[src/rtl/comb_decimator_if.sv]
// comb_decimator_if
//   Groups the sample stream of the comb decimator.
//   in_valid / in_data              : integrator samples into the decimator
//   out_valid / out_data / primed   : decimated, differentiated, scaled result
//   Modports:
//     slave  - the decimator (consumes in_*, drives out_* and primed)
//     master - the surrounding logic (drives in_*, observes out_* and primed)
interface comb_decimator_if #(
  parameter int WIDTH = 22
);
  logic             in_valid;
  logic [WIDTH-1:0] in_data;
  logic             out_valid;
  logic [WIDTH-1:0] out_data;
  logic             primed;

  modport slave (
    input  in_valid,
    input  in_data,
    output out_valid,
    output out_data,
    output primed
  );

  modport master (
    output in_valid,
    output in_data,
    input  out_valid,
    input  out_data,
    input  primed
  );
endinterface

[src/rtl/comb_decimator.sv]
// comb_decimator
//   Decimates the integrator's Q2.20 stream by DECIM, applies a comb with
//   differential delay DIFF_DELAY (in decimated samples) and scales the
//   result by a rounding arithmetic right shift of SHIFT bits.
//   Ports:
//     clk    - rising-edge clock
//     reset  - synchronous, active-high reset
//     bus    - comb_decimator_if.slave: in_valid/in_data in,
//              out_valid/out_data/primed out
module comb_decimator #(
  parameter int WIDTH      = 22,
  parameter int DECIM      = 4,
  parameter int DIFF_DELAY = 1,
  parameter int SHIFT      = 2
) (
  input logic              clk,
  input logic              reset,
  comb_decimator_if.slave  bus
);

  localparam int PW        = (DECIM > 1) ? $clog2(DECIM) : 1;
  // Half an output LSB, added before the shift so the result rounds half up.
  // Evaluates to 0 when SHIFT is 0.
  localparam int ROUND_INT = (1 << SHIFT) >> 1;

  logic [PW-1:0]    phase_reg, phase_next;
  logic [1:0]       prime_reg, prime_next;
  logic [WIDTH-1:0] out_data_reg, out_data_next;
  logic             out_valid_reg, out_valid_next;
  logic [WIDTH-1:0] delay_reg [DIFF_DELAY];

  logic                    capture;
  logic                    primed_now;
  logic [WIDTH-1:0]        diff;
  logic signed [WIDTH:0]   diff_ext;
  logic signed [WIDTH:0]   rounded;
  logic signed [WIDTH:0]   scaled;

  // A decimated sample is taken on the DECIM-th accepted input of each block.
  assign capture    = bus.in_valid && (phase_reg == PW'(DECIM - 1));
  assign primed_now = (prime_reg == 2'(DIFF_DELAY));

  // Modular subtraction: integrator wrap-around cancels in the comb.
  assign diff     = bus.in_data - delay_reg[DIFF_DELAY-1];
  // One guard bit so adding the rounding constant cannot overflow.
  assign diff_ext = $signed({diff[WIDTH-1], diff});
  assign rounded  = diff_ext + (WIDTH+1)'(ROUND_INT);
  assign scaled   = rounded >>> SHIFT;

  always_comb begin
    phase_next     = phase_reg;
    prime_next     = prime_reg;
    out_data_next  = out_data_reg;
    out_valid_next = 1'b0;

    if (bus.in_valid) begin
      if (phase_reg == PW'(DECIM - 1)) begin
        phase_next = '0;
      end else begin
        phase_next = phase_reg + PW'(1);
      end
    end

    if (capture) begin
      if (primed_now) begin
        out_valid_next = 1'b1;
        out_data_next  = WIDTH'(scaled);
      end else begin
        // Warm-up: this capture only fills the delay line.
        prime_next = prime_reg + 2'd1;
      end
    end
  end

  always_ff @(posedge clk) begin
    if (reset) begin
      phase_reg     <= '0;
      prime_reg     <= '0;
      out_data_reg  <= '0;
      out_valid_reg <= 1'b0;
    end else begin
      phase_reg     <= phase_next;
      prime_reg     <= prime_next;
      out_data_reg  <= out_data_next;
      out_valid_reg <= out_valid_next;
    end
  end

  // Comb delay line: tap 0 holds the newest captured sample, each further
  // tap the one captured before it.
  genvar gi;
  generate
    for (gi = 0; gi < DIFF_DELAY; gi++) begin : g_tap
      if (gi == 0) begin : g_first
        always_ff @(posedge clk) begin
          if (reset) begin
            delay_reg[gi] <= '0;
          end else if (capture) begin
            delay_reg[gi] <= bus.in_data;
          end
        end
      end else begin : g_next
        always_ff @(posedge clk) begin
          if (reset) begin
            delay_reg[gi] <= '0;
          end else if (capture) begin
            delay_reg[gi] <= delay_reg[gi-1];
          end
        end
      end
    end
  endgenerate

  assign bus.out_valid = out_valid_reg;
  assign bus.out_data  = out_data_reg;
  assign bus.primed    = primed_now;

endmodule
[src/flat_wrapper.sv]
// flat-port wrapper written by rule: the top's interface ports become plain ports
module comb_decimator_flat 
#(
  parameter int WIDTH      = 22,
  parameter int DECIM      = 4,
  parameter int DIFF_DELAY = 1,
  parameter int SHIFT      = 2
)
  (clk, reset, bus_in_valid, bus_in_data, bus_out_valid, bus_out_data, bus_primed);
  comb_decimator_if #(.WIDTH(WIDTH)) bus_i ();
  input logic clk;
  input logic reset;
  input wire logic [$bits(bus_i.in_valid)-1:0] bus_in_valid;
  input wire logic [$bits(bus_i.in_data)-1:0] bus_in_data;
  output wire logic [$bits(bus_i.out_valid)-1:0] bus_out_valid;
  output wire logic [$bits(bus_i.out_data)-1:0] bus_out_data;
  output wire logic [$bits(bus_i.primed)-1:0] bus_primed;
  assign bus_i.in_valid = bus_in_valid;
  assign bus_i.in_data = bus_in_data;
  assign bus_out_valid = bus_i.out_valid;
  assign bus_out_data = bus_i.out_data;
  assign bus_primed = bus_i.primed;
  comb_decimator #(.WIDTH(WIDTH), .DECIM(DECIM), .DIFF_DELAY(DIFF_DELAY), .SHIFT(SHIFT)) u_core (.clk(clk), .reset(reset), .bus(bus_i));
endmodule
[config.mk]
export PLATFORM = asap7
export DESIGN_NAME = comb_decimator_flat
export DESIGN_NICKNAME = d
export VERILOG_FILES = /design/src/rtl/comb_decimator_if.sv /design/src/rtl/comb_decimator.sv /design/src/flat_wrapper.sv
export SDC_FILE = /design/constraint.sdc
export NUM_CORES = 1
export LEC_CHECK = 0
export BUFFER_PORTS_ARGS = -buffer_cell BUFx3_ASAP7_75t_R
export CAP_MARGIN = 20
export CORE_ASPECT_RATIO = 2
export CORE_MARGIN = 3
export CORE_UTILIZATION = 55
export CORNER = BC
export DETAILED_ROUTE_END_ITERATION = 6
export GPL_TIMING_DRIVEN = 0
export HOLD_SLACK_MARGIN = 10.0
export PLACE_DENSITY = 0.87
export SLEW_MARGIN = 20
export SYNTH_ARGS = -nofsm -noshare
export SYNTH_HDL_FRONTEND = slang
export SYNTH_SLANG_ARGS = --single-unit
[constraint.sdc]
# times in ps, capacitances in fF
create_clock -name clk -period 410 [get_ports clk]
set_clock_uncertainty 10 [all_clocks]
set_input_delay 82 -clock clk [delete_from_list [all_inputs] [get_ports clk]]
set_output_delay 82 -clock clk [all_outputs]
set_load 1 [all_outputs]
[asap7_excerpts/config.mk]
# Some lines of asap7/config.mk
# A value set with ?= is a default, which the design's own settings replace.
export DONT_USE_CELLS          = *x1p*_ASAP7* *xp*_ASAP7*
export DONT_USE_CELLS          += SDF* ICG*
export PLACE_DENSITY ?= 0.60
export MIN_ROUTING_LAYER       ?= M2
export MIN_CLK_ROUTING_LAYER   ?= M4
export MAX_ROUTING_LAYER       ?= M7
[asap7_excerpts/tech.lef]
# Some lines of asap7/lef/asap7_tech_1x_201209.lef
LAYER M1
  TYPE ROUTING ;
  DIRECTION VERTICAL ;
  PITCH 0.036 ;
  WIDTH 0.018 ;
END M1
LAYER M2
  TYPE ROUTING ;
  DIRECTION HORIZONTAL ;
  WIDTH 0.018 ;
  PITCH 0.045 0.036 ;
END M2
LAYER M3
  TYPE ROUTING ;
  DIRECTION VERTICAL ;
  PITCH 0.036 ;
  WIDTH 0.018 ;
END M3
LAYER M4
  TYPE ROUTING ;
  DIRECTION HORIZONTAL ;
  PITCH 0.048 ;
  WIDTH 0.024 ;
END M4
LAYER M5
  TYPE ROUTING ;
  DIRECTION VERTICAL ;
  PITCH 0.048 ;
  WIDTH 0.024 ;
END M5
LAYER M6
  TYPE ROUTING ;
  DIRECTION HORIZONTAL ;
  PITCH 0.064 ;
  WIDTH 0.032 ;
END M6
LAYER M7
  TYPE ROUTING ;
  DIRECTION VERTICAL ;
  PITCH 0.064 ;
  WIDTH 0.032 ;
  TYPE ROUTING ;
  DIRECTION VERTICAL ;
END M7
# Some lines of asap7/lef/asap7sc7p5t_28_R_1x_220121a.lef
SITE asap7sc7p5t
  CLASS CORE ;
  SIZE 0.054 BY 0.270 ;
END asap7sc7p5t
[asap7_excerpts/setRC.tcl]
# Some lines of asap7/setRC.tcl
# kohm/um and fF/um, for estimates until the routed wires are extracted.
set_layer_rc -layer M2 -resistance 4.62311E-02 -capacitance 1.84542E-01
set_layer_rc -layer M3 -resistance 3.63251E-02 -capacitance 1.53955E-01
set_layer_rc -layer M4 -resistance 2.03083E-02 -capacitance 1.89434E-01
set_layer_rc -layer M5 -resistance 1.93005E-02 -capacitance 1.71593E-01
set_layer_rc -layer M6 -resistance 1.18619E-02 -capacitance 1.76146E-01
set_layer_rc -layer M7 -resistance 1.25311E-02 -capacitance 1.47030E-01
set_wire_rc -signal -resistance 3.23151E-02 -capacitance 1.73323E-01
set_wire_rc -clock -resistance 5.13971E-02 -capacitance 1.44549E-01
[asap7_excerpts/cells.lib]
/* Parts of the Liberty data used for synthesis and timing (excerpt, values as in the source).
   Cells: for some kinds of gate, the type with the most instances after synthesis of run 1. It also
   covers part of the worst setup path after synthesis of run 1. Delay tables are given for some
   arcs of that path, cut to the rows and columns near its slews and loads. Of an arc's conditions,
   only those that set its delay on the path are kept. Units and nominal conditions, the same in
   each file, are given once. Other cells, attributes and tables are omitted. */
/* asap7/lib/NLDM/asap7sc7p5t_OA_RVT_FF_nldm_211120.lib.gz */
library (asap7sc7p5t_OA_RVT_FF_nldm_211120) {
  delay_model : table_lookup;
  capacitive_load_unit (1,ff);
  leakage_power_unit : "1pW";
  time_unit : "1ps";
  voltage_unit : "1V";
  nom_temperature : 0;
  nom_voltage : 0.77;
  operating_conditions (PVT_0P77V_0C) {
    process : 1;
    temperature : 0;
    voltage : 0.77;
  }
  cell (OA211x2_ASAP7_75t_R) {
    area : 0.11664;
    leakage_power () {
      value : 109.87;
    }
    pin (Y) {
      direction : output;
      function : "(A1 * B * C) + (A2 * B * C)";
      max_capacitance : 92.16;
    }
    pin (A1) {
      direction : input;
      capacitance : 0.541166;
    }
    pin (A2) {
      direction : input;
      capacitance : 0.570419;
    }
    pin (B) {
      direction : input;
      capacitance : 0.437017;
    }
    pin (C) {
      direction : input;
      capacitance : 0.447261;
    }
  }
}
/* asap7/lib/NLDM/asap7sc7p5t_SIMPLE_RVT_FF_nldm_211120.lib.gz */
library (asap7sc7p5t_SIMPLE_RVT_FF_nldm_250407) {
  lu_table_template (delay_template_7x7) {
    variable_1 : input_net_transition;
    variable_2 : total_output_net_capacitance;
  }
  cell (AND4x1_ASAP7_75t_R) {
    area : 0.10206;
    pin (Y) {
      direction : output;
      function : "(A * B * C * D)";
      max_capacitance : 46.08;
      timing () {
        related_pin : "A";
        timing_sense : positive_unate;
        timing_type : combinational;
        cell_rise (delay_template_7x7) {
          index_1 ("5, 10, 20");
          index_2 ("1.44, 2.88");
          values ( \
            "21.9196, 26.763", \
            "23.0759, 27.9072", \
            "25.654, 30.4707" \
          );
        }
      }
    }
    pin (A) {
      direction : input;
      capacitance : 0.65759;
    }
    pin (B) {
      direction : input;
      capacitance : 0.613859;
    }
    pin (C) {
      direction : input;
      capacitance : 0.612111;
    }
    pin (D) {
      direction : input;
      capacitance : 0.630056;
    }
  }
  cell (FAx1_ASAP7_75t_R) {
    area : 0.20412;
    pin (CON) {
      direction : output;
      function : "(!A * !B) + (!A * !CI) + (!B * !CI)";
      max_capacitance : 46.08;
      timing () {
        related_pin : "CI";
        timing_sense : negative_unate;
        timing_type : combinational;
        when : "(A * !B)";
        cell_fall (delay_template_7x7) {
          index_1 ("10, 20");
          index_2 ("1.44, 2.88, 5.76");
          values ( \
            "15.5025, 21.48, 33.2613", \
            "18.5059, 24.4997, 36.3204" \
          );
        }
      }
    }
    pin (SN) {
      direction : output;
      function : "(A * B * !CI) + (A * !B * CI) + (!A * B * CI) + (!A * !B * !CI)";
      max_capacitance : 46.08;
    }
    pin (A) {
      direction : input;
      capacitance : 2.04328;
    }
    pin (B) {
      direction : input;
      capacitance : 2.24198;
    }
    pin (CI) {
      direction : input;
      capacitance : 1.65129;
    }
  }
  cell (NOR2x1_ASAP7_75t_R) {
    area : 0.08748;
    pin (Y) {
      direction : output;
      function : "(!A * !B)";
      max_capacitance : 46.08;
      timing () {
        related_pin : "A";
        timing_sense : negative_unate;
        timing_type : combinational;
        cell_rise (delay_template_7x7) {
          index_1 ("5, 10, 20");
          index_2 ("0.72, 1.44, 2.88, 5.76");
          values ( \
            "6.86443, 8.7756, 12.5136, 19.903", \
            "8.09743, 10.0696, 13.8263, 21.2394", \
            "9.68593, 12.0373, 16.2116, 23.694" \
          );
        }
      }
    }
    pin (A) {
      direction : input;
      capacitance : 1.08944;
    }
    pin (B) {
      direction : input;
      capacitance : 1.10419;
    }
  }
  cell (OR3x1_ASAP7_75t_R) {
    area : 0.08748;
    pin (Y) {
      direction : output;
      function : "(A) + (B) + (C)";
      max_capacitance : 46.08;
      timing () {
        related_pin : "B";
        timing_sense : positive_unate;
        timing_type : combinational;
        cell_rise (delay_template_7x7) {
          index_1 ("10, 20");
          index_2 ("0.72, 1.44");
          values ( \
            "11.9354, 14.0183", \
            "14.0867, 16.209" \
          );
        }
      }
    }
    pin (A) {
      direction : input;
      capacitance : 0.653695;
    }
    pin (B) {
      direction : input;
      capacitance : 0.613187;
    }
    pin (C) {
      direction : input;
      capacitance : 0.646268;
    }
  }
  cell (XNOR2x2_ASAP7_75t_R) {
    area : 0.16038;
    cell_leakage_power : 154.365;
    leakage_power () {
      value : 154.365;
    }
    pin (Y) {
      direction : output;
      function : "(A * B) + (!A * !B)";
      max_capacitance : 92.16;
    }
    pin (A) {
      direction : input;
      capacitance : 1.08224;
    }
    pin (B) {
      direction : input;
      capacitance : 1.01434;
    }
  }
  cell (XOR2x2_ASAP7_75t_R) {
    area : 0.16038;
    pin (Y) {
      direction : output;
      function : "(A * !B) + (!A * B)";
      max_capacitance : 92.16;
      timing () {
        related_pin : "B";
        timing_sense : non_unate;
        timing_type : combinational;
        cell_rise (delay_template_7x7) {
          index_1 ("5, 10, 20");
          index_2 ("1.44, 2.88");
          values ( \
            "23.7563, 26.3745", \
            "25.3921, 28.0178", \
            "28.3523, 30.9757" \
          );
        }
      }
    }
    pin (A) {
      direction : input;
      capacitance : 0.995826;
    }
    pin (B) {
      direction : input;
      capacitance : 1.08174;
    }
  }
}
/* asap7/lib/NLDM/asap7sc7p5t_SEQ_RVT_FF_nldm_220123.lib */
library (asap7sc7p5t_SEQ_RVT_FF_nldm_220123) {
  cell (DFFHQNx1_ASAP7_75t_R) {
    area : 0.2916;
    leakage_power () {
      value : 150.698;
    }
    pin (QN) {
      direction : output;
      function : "IQN";
      max_capacitance : 46.08;
    }
    pin (CLK) {
      direction : input;
      capacitance : 0.52201;
    }
    pin (D) {
      direction : input;
      capacitance : 0.62135;
    }
    ff (IQN,IQNN) {
      clocked_on : "CLK";
      next_state : "!D";
    }
  }
}
* Yosys cells after proc, flatten, opt, wreduce, memory -nomap -nowiden
Memory sizes are Yosys's and may differ from the RTL's.
Index checks and enable logic that the tools add are counted.
** Operators by class
- $add $sub $neg :: 4
- Eq/ne operators :: 2
- Bitwise operators :: 2
- Reductions and logical operators :: 5
- Muxes and demuxes :: 9
** Operator list (count)
- adder 22 x 3 -> 23 bit, second input constant :: 1
- two-way mux 22 bit :: 1
- OR reduction 22 bit :: 1
- subtractor 22 bit :: 1
- two-way mux 1 bit :: 7
- adder 2 x 1 -> 2 bit, second input constant :: 2
- AND reduction 2 bit :: 2
- == test 2 x 1 -> 1 bit, second input constant :: 1
- == test 2 bit, second input constant :: 1
- two-way mux 2 bit :: 1
- inverter 1 bit :: 2
- OR reduction 2 bit :: 1
- logical AND 1 bit :: 1
** Word-level totals
- Register bits after elaboration :: 26
- Word-level logic and storage cells :: 27
- Output and inout bits :: 24
- Bits of input ports :: 25
- Memories kept :: 1
- Bits in writable memories :: 22
** Memories
- u_core.delay_reg :: depth 1, bits a word 22, rd ports 1, clocked after Yosys merged registers in 0, wr ports 1, line comb_decimator.sv:30 : logic [WIDTH-1:0] delay_reg [DIFF_DELAY];

* Depth between registers and ports, before layout
Gate-level depths: netlist of run 1.
- Depth in word-level cells :: 7
- Depth in mapped cells :: 11
- Depth with buffers taken out :: 11

* Worst setup path before layout of run 1
No wires, ideal clock.
- Kind :: input -> register
- From :: in bus_in_data[0]
- To :: reg u_core.out_data_reg[19] (netlist: u_core.bus.out_data[19])
- Buffers on the path :: 0
- Library setup time :: 15.0 ps
- Data arrival time :: 350.9 ps
- Cell stages on the path :: 11
- Slack :: 34.0 ps
- Required time :: 385.0 ps
- Path through :: NOR2x1 > FAx1 > MAJx2 > MAJx2 > XOR2x2 > AND3x1 > AND4x1 > AND4x1 > AND5x1 > AND5x1 > OR3x1
** Between the ends
- Word-level cells in the longest chain between the ends :: 2
** Ends and longest elaborated chain
- from (decl) :: line flat_wrapper.sv:14 : input wire logic [$bits(bus_i.in_data)-1:0] bus_in_data;
- subtractor 22 bit :: line comb_decimator.sv:44 : assign diff = bus.in_data - delay_reg[DIFF_DELAY-1];
- adder 22 x 3 -> 23 bit :: line comb_decimator.sv:47 : assign rounded = diff_ext + (WIDTH+1)'(ROUND_INT);
- to (signal assigned) :: line comb_decimator.sv:84 : out_data_reg <= out_data_next;
- to (decl) :: line comb_decimator.sv:28 : logic [WIDTH-1:0] out_data_reg, out_data_next;
No other way between the ends.
A chain may end at the register's enable or synchronous reset.

* Worst setup path in the final report of run 1
- From :: mem u_core.delay_reg[0][0]
- To :: reg u_core.out_data_reg[17] (netlist: u_core.bus.out_data[17])
** Between the ends
- Word-level cells in the longest chain between the ends :: 3
** Ends and longest elaborated chain (line)
- from (decl) :: comb_decimator.sv:30
- memory (1 x 22 bit)
- subtractor 22 bit :: comb_decimator.sv:44
- adder 22 x 3 -> 23 bit :: comb_decimator.sv:47
No other way between the ends.

* Cells and area after synthesis of run 1, for the excerpt's cell types
** Instances and area
- DFFHQNx1 :: count 48, area of all instances 13.997 um^2
- OA211x2 :: count 47, area of all instances 5.482 um^2
- XNOR2x2 :: count 38, area of all instances 6.094 um^2
- XOR2x2 :: count 26, area of all instances 4.170 um^2
- NOR2x1 :: count 15, area of all instances 1.312 um^2
- AND4x1 :: count 11, area of all instances 1.123 um^2
- OR3x1 :: count 10, area of all instances 0.875 um^2
- FAx1 :: count 1, area of all instances 0.204 um^2
- other types (35) :: count 252, area of all instances 24.334 um^2
- all cells :: count 448, area of all instances 57.591 um^2

* Cell delays on the worst setup path before layout of run 1
No wires, ideal clock.
** Launch
- Kind :: input -> register
- Arrival at the input port :: 82.0 ps
** Arcs
- NOR2x1 :: timing arc A to Y, edge in and out fall to rise, slew at the input 0.0 ps, output load 1.65 fF, arc delay 8.0 ps
- FAx1 :: timing arc CI to CON, edge in and out rise to fall, slew at the input 17.2 ps, output load 2.00 fF, arc delay 20.0 ps
- MAJx2 :: timing arc C to Y, edge in and out fall to fall, slew at the input 29.8 ps, output load 1.99 fF, arc delay 26.2 ps
- MAJx2 :: timing arc C to Y, edge in and out fall to fall, slew at the input 10.6 ps, output load 1.99 fF, arc delay 22.0 ps
- XOR2x2 :: timing arc B to Y, edge in and out fall to rise, slew at the input 10.7 ps, output load 1.73 fF, arc delay 26.1 ps
- AND3x1 :: timing arc A to Y, edge in and out rise to rise, slew at the input 10.1 ps, output load 2.30 fF, arc delay 22.6 ps
- AND4x1 :: timing arc A to Y, edge in and out rise to rise, slew at the input 18.1 ps, output load 2.72 fF, arc delay 29.5 ps
- AND4x1 :: timing arc B to Y, edge in and out rise to rise, slew at the input 22.1 ps, output load 2.98 fF, arc delay 31.6 ps
- AND5x1 :: timing arc D to Y, edge in and out rise to rise, slew at the input 23.6 ps, output load 3.57 fF, arc delay 39.3 ps
- AND5x1 :: timing arc D to Y, edge in and out rise to rise, slew at the input 28.6 ps, output load 0.60 fF, arc delay 31.6 ps
- OR3x1 :: timing arc B to Y, edge in and out rise to rise, slew at the input 11.8 ps, output load 0.62 fF, arc delay 12.0 ps
** At the end point
- Data arrival time :: 350.9 ps
- Required time :: 385.0 ps
- Slack :: 34.1 ps

==> results of run 1 <==
layout make-up:
class / count / area (um^2)
Timing Repair Buffer: 47 / 4.112
Clock inverter: 2 / 0.1895
Tap cell: 104 / 3.033
Buffer: 15 / 1.152
Clock buffer: 6 / 0.9477
Inverter: 37 / 1.618
Fill cell: 573 / 34.96
Sequential cell: 48 / 14.00
Multi-Input combinational cell: 348 / 40.82
worst register-to-register path: stages (launching register included):
cell      delay [ps]
DFFHQNx1          48
NOR2x1            14
FAx1              25
MAJx2             25
AOI211x1          22
OR2x2             27
XNOR2x2           21
OR5x1             36
OR4x1             34
OR5x1             44
OA211x2           26
AO221x2           25
cell families (layout without fill, tap and decap cells):
group           after synthesis  after routing  synth area share, %
buf+inv                      52            107                4.810
fa+ha+maj                    12             12                2.861
flops                        48             48                24.30
xor+xnor                     69             69                19.34
simple gates                154            154                25.16
compound gates              113            113                23.52
per-layer routing:
layer / vias up / share of wire [%] / wire (um) / GRT usage (%)
M1: 1682 / - / - / -
M2: 2240 / 31 / 374 / 8.782
M3: 187 / 55 / 655 / 12.40
M4: 39 / 7.7 / 92 / 1.562
M5: 0 / 6.4 / 77 / 2.508
M6: 0 / 0 / 0 / 0
M7: - / 0 / 0 / 0
power groups by stage:
| stage | combinational [W] | clock, W | sequential [W] |
|---|---|---|---|
| after floorplan | 0.000114 | 0 | 0.000189 |
| after global placement | 0.000133 | 0 | 0.000189 |
| after detailed placement | 0.000135 | 0 | 0.000189 |
| after CTS | 0.000135 | 0.000133 | 0.000182 |
| after global routing | 0.000140 | 0.000137 | 0.000182 |
| final | 0.000136 | 0.000132 | 0.000182 |
per-stage QoR:
stage | util, % | total power (W) | hold slack (ps) | instances | instance area, um^2
global placement | 64.20 | 0.0003226 | 32.97 | 599 | 64.74
global route | 65.33 | 0.0004596 | 35.76 | 607 | 65.87
floorplan | - | 0.0003031 | 31.77 | 448 | 57.59
detailed placement | 64.20 | 0.0003244 | 32.93 | 599 | 64.74
CTS | 65.33 | 0.0004508 | 33.57 | 607 | 65.87
finish | 65.33 | 0.0004500 | 33.63 | 607 | 65.87
layout by cell type (no fill, tap or decap), drive strengths merged, types with 3 or more instances in the layout:
cell type and n:
OA211 47, AOI21 9, AO221 5, NOR2 16, BUF 68, NAND2 33
XOR2 30, OA21 5, OR4 4, OAI21 5, AOI211 6, OR2 15
DFFHQN 48, INV 39, AND5 5, AO32 3, AO22 3, AND2 33
AO21 23, OR3 13, XNOR2 39, AND3 15, AND4 12, NAND3 4
MAJ 11
path summary, 6_finish.rpt:
path | start | end | slack [ps] | cells after the start
setup reg to reg | u_core.delay_reg[0][0] | u_core.bus.out_data[17] | 51 | 11
hold / removal | u_core.bus.out_data[12] | u_core.bus.out_data[12] | 34 | 2
hold reg to reg | u_core.bus.out_data[12] | u_core.bus.out_data[12] | 34 | 2
setup / recovery | u_core.delay_reg[0][0] | u_core.bus.out_data[17] | 51 | 11
==> flow_summary.yaml, run 1 <==
floorplan:
  die-width_um: 13.24
  ios: 49
  rows: 52
  die-area_um2: 270.9
  coreArea_um2: 100.8
  die-height_um: 20.47
  initial_core_util_pct: 57.11
setup_path:
  cp_cell_sequence: "NOR2x1, FAx1, MAJx2, AOI211x1, OR2x2, XNOR2x2, OR5x1, OR4x1, OR5x1, OA211x2, AO221x2"
  crit_family: "simple AND/OR/NAND/NOR gates"
  crit_required_ps: 444
  slowest_stage: "DFFHQNx1"
  arrival_ps: 393
  crit_type: "reg -> reg"
  end_kind: "register"
  crit_top_cell: "OR5x1"
  path_buf_inv: 0
  slowest_delay_ps: 48
  cp_max_fo: 4
  critPathLaunchType: "register"
clock_tree:
  clk_latency_ps: 46
  clockBufferDepth: 2
  cts.clk_slew.worst_paths_ps: 23
  postCtsSetupBuffers: 0
  cts_tree: "done"
  cts_num_sinks: 48
  root_buffer: "BUFx4"
  postCtsHoldBufs: 0
  cts_resized: 0
  h-tree-depth: 2
  cts_made_buffers: 5
route:
  routed_via_density: 6.834
  drtAntennaViolNets: 0
  drc: 0
  dr.pass1.iters: 4
  vias: 4148
  wl_um: 1199
  drt_iter0_drc: 147
  wire_per_inst_um: 1.975
global_route:
  grt_pass1_wl_um: 1878
  overflow: 0
  grt_pass1_vias: 3985
  grtUsageTotal_pct: 5.259
  grt_max_degree: 17
synth:
  synth_area_leader_cell: "DFFHQNx1"
  syn_avg_cell_area_um2: 0.1286
  synthDistinctLibCells: 43
  yosys_warnings: 1
  yosys-top-cells-count: "DFFHQNx1, OA211x2, XNOR2x2"
  synth-main-ff-cell: "DFFHQNx1"
  syn_area_um2: 57.59
  synth_area_leaders: "DFFHQNx1, XNOR2x2, OA211x2"
  synth_top_cell_area_share_pct: 24.30
  yosysMostFrequentCell: "DFFHQNx1"
  ys_seq_area_share_pct: 24.30
  async_reset_ff_share_pct: 0
  syn_inst: 448
  ys_ff_latch: 48
  synth_fp_nets: 474
timing:
  hold_viol: 0
  maxSlewViolCount: 0
  max_freq_mhz: 2783
  period_minus_slack_ps: 359.3
  post-route-period-util_pct: 87.64
  setup_violations: 0
  tightest_slew_ps: 50.24
  finalWorstSetupSlack_ps: 50.67
  timing.slew.headroom_pct: 84.30
  rsz0062_at_grt: "false"
  fin_setup_tns_ps: 0
final_layout:
  finalNetCount: 528
  drive_gt1_share_pct: 51.09
  syn_to_final_growth_pct: 14.38
  largest_register_ff_count: 22
  diodes: 0
placed_design:
  routabilityCongestion: 0.5327
  dp_hpwl_um: 998.9
  preCtsSetupSlack_ps: 3.513
  portBuffers: 47
job:
  maxCapViolations: 0
power:
  p_clk_share_pct: 29.3
  sw_frac_of_total_pct: 29.39
  p_int_w: 0.0003177
  p_leak_nw: 46.59
  p_sw_w: 0.0001323
  vdd_ir_drop_max_mv: 2.288
  cellPowerDensity_nw_per_um2: 6832
  p_comb_share_pct: 30.2
  power.sequential.fraction_pct: 40.4
hold_path:
  hold_path_class: "reg -> reg"
run_status:
  status: "finished, final reports clean"
Note: power is estimated with default switching activity, not from simulation.
==> run 2: changes to the inputs <==
Settings changed: REMOVE_ABC_BUFFERS from default to 1.
==> run 2 against run 1 <==
  * Setup slack lost 0.38 ps
  * Largest power group unchanged
  * Non-clock buffer count down 12
  * Design area is 0.91% lower
  * Total power rose by 1.5%
==> flow_summary.yaml, run 2 (same netlist as run 1, synthesis figures left out) <==
run_status:
  status: "finished, final reports clean"
setup_path:
  arrival_ps: 394
  slowest_delay_ps: 44
  crit_type: "reg -> reg"
  crit_required_ps: 444
  cp_cell_sequence: "INVx1, FAx1, MAJx2, AOI211x1, OR2x2, XNOR2x2, OR5x1, OR4x1, OR5x1, OA211x2, AO221x2"
  crit_top_cell: "OR5x1"
  end_kind: "register"
  slowest_stage: "DFFHQNx1"
  cp_max_fo: 4
  critPathLaunchType: "register"
timing:
  max_freq_mhz: 2780
  timing.slew.headroom_pct: 50.77
  tightest_slew_ps: 157.5
  setup_violations: 0
  maxSlewViolCount: 0
  rsz0062_at_grt: "false"
  hold_viol: 0
  post-route-period-util_pct: 87.73
  period_minus_slack_ps: 359.7
clock_tree:
  postCtsHoldBufs: 0
  clk_latency_ps: 44
  cts_tree: "done"
  h-tree-depth: 2
  clockBufferDepth: 2
  cts_resized: 0
  root_buffer: "BUFx4"
  cts.clk_slew.worst_paths_ps: 21
  postCtsSetupBuffers: 0
  cts_num_sinks: 48
  cts_made_buffers: 5
global_route:
  overflow: 0
  grt_pass1_vias: 3910
  grt_pass1_wl_um: 1775
  grtUsageTotal_pct: 4.887
  grt_max_degree: 38
floorplan:
  die-width_um: 13.24
  rows: 52
  die-height_um: 20.47
  coreArea_um2: 100.8
  initial_core_util_pct: 57.11
  ios: 49
  die-area_um2: 270.9
route:
  wl_um: 1103
  drc: 0
  maxUsedRoutingLayer: "M5"
  wl_m2_um: 357
  drt_iter0_drc: 92
  drtAntennaViolNets: 0
  route.m3.wl_um: 617
  wl_m4_um: 57
  wire_per_inst_um: 1.854
  vias: 4021
  routed_via_density: 6.758
  dr.pass1.iters: 4
placed_design:
  dp_hpwl_um: 912.9
  place_inst: 587
  routabilityCongestion: 0.5129
  portBuffers: 48
power:
  p_leak_nw: 46.30
  cellPowerDensity_nw_per_um2: 6996
  p_sw_w: 0.0001256
  sw_frac_of_total_pct: 27.51
  power.sequential.fraction_pct: 39.9
  p_comb_share_pct: 29.3
  vdd_ir_drop_max_mv: 2.360
  p_clk_share_pct: 30.8
  p_int_w: 0.0003310
  power_w: 0.0004567
final_layout:
  diodes: 0
  layout_common_cells: "BUFx3, DFFHQNx1, OA211x2"
  largest_register_ff_count: 22
  finalNetCount: 516
  syn_to_final_growth_pct: 13.34
  fin_cells: 595
  drive_gt1_share_pct: 49.90
job:
  maxCapViolations: 0
hold_path:
  hold_path_class: "reg -> reg"
[run 2: path summary, 6_finish.rpt]
check                                              from                       to  slack [ps]  depth (start not counted)
worst max-delay path             u_core.delay_reg[0][1]  u_core.bus.out_data[17]          50                         11
worst min register to register  u_core.bus.out_data[20]  u_core.bus.out_data[20]          33                          2
worst min-delay path            u_core.bus.out_data[20]  u_core.bus.out_data[20]          33                          2
worst max register to register   u_core.delay_reg[0][1]  u_core.bus.out_data[17]          50                         11
[run 2: metrics by stage]
stage / TNS, ps / hold WS [ps] / setup slack (ps) / util [%] / instance area, um^2
finish: 0 / 33.43 / 50.29 / 64.73 / 65.27
global route: 0 / 35.66 / 43.10 / 64.73 / 65.27
CTS: 0 / 33.44 / 53.34 / 64.73 / 65.27
detailed placement: 0 / 32.86 / 0.4765 / 63.49 / 64.02
global placement: -10.39 / 32.84 / -10.34 / 63.14 / 63.67
floorplan: 0 / 31.73 / 33.69 / - / 56.44
[run 2: power groups by stage]
stage	registers (W)	clock network [W]	logic (W)
after detailed placement	0.000189	0	0.000133
after floorplan	0.000189	0	0.000112
after global placement	0.000189	0	0.000132
after CTS	0.000182	0.000142	0.000134
after global routing	0.000182	0.000147	0.000138
final	0.000182	0.000140	0.000134
[run 2: worst max-delay path: cells and delay by family, from the launching register on]
family,cells,cell delay (ps)
xor+xnor,1,21
buf+inv,1,15
flops,1,44
fa+ha+maj,2,54
simple gates,4,140
compound gates,3,73
[run 2: area by class of cell]
type                    instances  area (um^2)
well taps                     104        3.033
flip-flops and latches         48        14.00
fillers                       579        35.56
repair buffers                 50        4.549
inverters                      37        1.618
clock inverters                 1      0.07290
multi-input cells             348        40.82
clock buffers                   7        1.181
[run 2: layer usage]
metal | GRT usage, % | vias up
M3 | 11.66 | 143
M7 | 0 | -
M2 | 8.221 | 2185
M6 | 0 | 0
M1 | - | 1658
M4 | 1.302 | 35
M5 | 2.228 | 0
==> run 3: changes to the inputs <==
Settings changed: ABC_AREA from default to 1, BUFFER_PORTS_ARGS -buffer_cell BUFx3_ASAP7_75t_R to -buffer_cell BUFx4_ASAP7_75t_R.
==> run 3 against run 2 <==
  * Hold slack got worse by 4.8 ps
  * Synthesized area increased by 2.5%
  * Combinational power decreased by 3%
  * Sequential cell count unchanged
  * Sequential share of layout area decreased by 0.48 points
  * Setup slack improved by 16 ps
  * Core utilization decreased by 0.72 points
  * Critical path type unchanged
  * Die area increased by 1.6%
  * Largest cell class unchanged
  * Design area increased by 2.3%
  * Sequential power about the same
  * Clock-buffer cell count decreased by 1
  * Fmax increased by 4.5%
==> flow_summary.yaml, run 3 <==
final_layout:
  layout_common_cells: "INVx1, BUFx4, NAND2x1"
  diodes: 0
  ff_latch_area_um2: 14.00
  multiInputGateArea_um2: 39.54
  final_common_cell: "INVx1"
  finalNetCount: 568
  syn_to_final_growth_pct: 13.12
  nFillCells: 573
  drive_gt1_share_pct: 30.76
  largest_register_ff_count: 22
route:
  route.m3.wl_um: 590
  wl_um: 1021
  drt_iter0_drc: 39
  wl_m2_um: 325
  vias: 3786
  wire_per_inst_um: 1.573
  maxUsedRoutingLayer: "M5"
  drtAntennaViolNets: 0
  routed_via_density: 5.834
  wl_m4_um: 51
  dr.pass1.iters: 3
  drc: 0
global_route:
  grtUsageTotal_pct: 4.689
  overflow: 0
  grt_pass1_wl_um: 1732
  grt_max_degree: 25
  grt_pass1_vias: 3832
timing:
  max_freq_mhz: 2906
  rsz0062_at_grt: "false"
  fin_setup_tns_ps: 0
  tightest_slew_ps: 134.4
  finalWorstSetupSlack_ps: 65.89
  post-route-period-util_pct: 83.93
  timing.slew.headroom_pct: 58.00
  maxSlewViolCount: 0
  period_minus_slack_ps: 344.1
  setup_violations: 0
  hold_viol: 0
synth:
  syn_inst: 500
  synth-main-ff-cell: "DFFHQNx1"
  ys_ff_latch: 48
  synth_top_cell_area_share_pct: 23.71
  synthDistinctLibCells: 31
  async_reset_ff_share_pct: 0
  syn_avg_cell_area_um2: 0.1181
  synth_area_leaders: "DFFHQNx1, XOR2x2, INVx1"
  yosys-top-cells-count: "INVx1, NAND2x1, DFFHQNx1"
  ys_seq_area_share_pct: 23.71
  yosysMostFrequentCell: "INVx1"
  yosys_warnings: 1
  syn_area_um2: 59.03
  synth_area_leader_cell: "DFFHQNx1"
hold_path:
  hold_path_class: "reg -> reg"
floorplan:
  coreArea_um2: 104.3
  die-area_um2: 275.2
  die-width_um: 13.33
  initial_core_util_pct: 56.59
  die-height_um: 20.65
  ios: 49
  rows: 53
power:
  p_leak_nw: 42.98
  vdd_ir_drop_max_mv: 2.268
  power.sequential.fraction_pct: 43.6
  p_sw_w: 0.0001354
  p_int_w: 0.0002747
  p_clk_share_pct: 24.8
  cellPowerDensity_nw_per_um2: 6142
  sw_frac_of_total_pct: 33.02
  p_comb_share_pct: 31.7
setup_path:
  end_kind: "register"
  critPathLaunchType: "register"
  arrival_ps: 366
  crit_required_ps: 431
  cp_max_fo: 7
  crit_type: "reg -> reg"
clock_tree:
  clk_latency_ps: 45
  h-tree-depth: 2
  cts.clk_slew.worst_paths_ps: 22
  cts_resized: 0
  postCtsHoldBufs: 0
  cts_made_buffers: 5
  cts_num_sinks: 48
  root_buffer: "BUFx4"
  postCtsSetupBuffers: 0
  cts_tree: "done"
  clockBufferDepth: 2
job:
  maxCapViolations: 0
run_status:
  status: "finished, final reports clean"
placed_design:
  preCtsSetupSlack_ps: 29.29
  routabilityCongestion: 0.5202
  dp_hpwl_um: 890.1
  portBuffers: 48
[run 3: kinds of logic after synthesis]
logic type               count (synthesis)  synth area share [%]
AND/OR/NAND/NOR                        138                 23.88
adder cells (fa/ha/maj)                  7                 1.679
flip-flops                              48                 23.71
XOR/XNOR                                56                 15.24
AO/OA/AOI/OAI                          137                 26.18
buffers and inverters                  114                 9.311
[run 3: metrics by stage]
step           total power [W]  utilization, %  hold slack [ps]  cells  area (um^2)
3_5_place_dp         0.0003166           63.24            28.18    641        65.97
6_report             0.0004102           64.01            28.64    649        66.78
4_1_cts              0.0004132           64.01            28.70    649        66.78
2_1_floorplan        0.0002956               -            25.58    487        57.98
3_3_place_gp         0.0003149           63.24            26.87    641        65.97
5_1_grt              0.0004228           64.01            31.10    649        66.78
[run 3: layout make-up]
type                            count  share of cell area, %
Sequential cell                    48                  20.96
Multi-Input combinational cell    338                  59.21
Inverter                          101                  6.659
Clock buffer                        6                 0.9389
Clock inverter                      2                 0.2620
Tap cell                          106                  4.629
Timing Repair Buffer               48                  7.336
[run 3: worst paths after layout]
kind	from	endpoint	slack (ps)	depth (start not counted)
worst max register to register	u_core.delay_reg[0][1]	u_core.bus.out_data[14]	66	13
worst min register to register	u_core.prime_reg[1]	u_core.prime_reg[1]	29	1
worst max-delay path	u_core.delay_reg[0][1]	u_core.bus.out_data[14]	66	13
worst min-delay path	u_core.prime_reg[1]	u_core.prime_reg[1]	29	1
[run 3: layer usage]
metal / up-vias / track usage [%]
M6: 0 / 0
M4: 35 / 1.089
M5: 0 / 2.081
M7: - / 0
M1: 1661 / -
M3: 86 / 11.07
M2: 2004 / 8.171
[run 3: worst max-delay path, cell delays in order (launching register included)]
cell and delay [ps]:
DFFHQNx1 55, INVx1 22, FAx1 31, AOI21x1 17, OAI21x1 13, NAND2x1 20, XOR2x2 32, NOR2x2 14
NAND3x2 19, NOR3x2 24, NAND3x1 24, NOR2x2 15, XOR2x2 23, AOI21x1 8
[run 3: power groups by stage]
stage | clock network (W) | registers [W] | logic (W)
after floorplan | 0 | 0.000186 | 0.000110
after global placement | 0 | 0.000186 | 0.000129
after detailed placement | 0 | 0.000186 | 0.000131
after CTS | 0.000104 | 0.000179 | 0.000131
after global routing | 0.000108 | 0.000179 | 0.000136
final | 0.000102 | 0.000179 | 0.000130
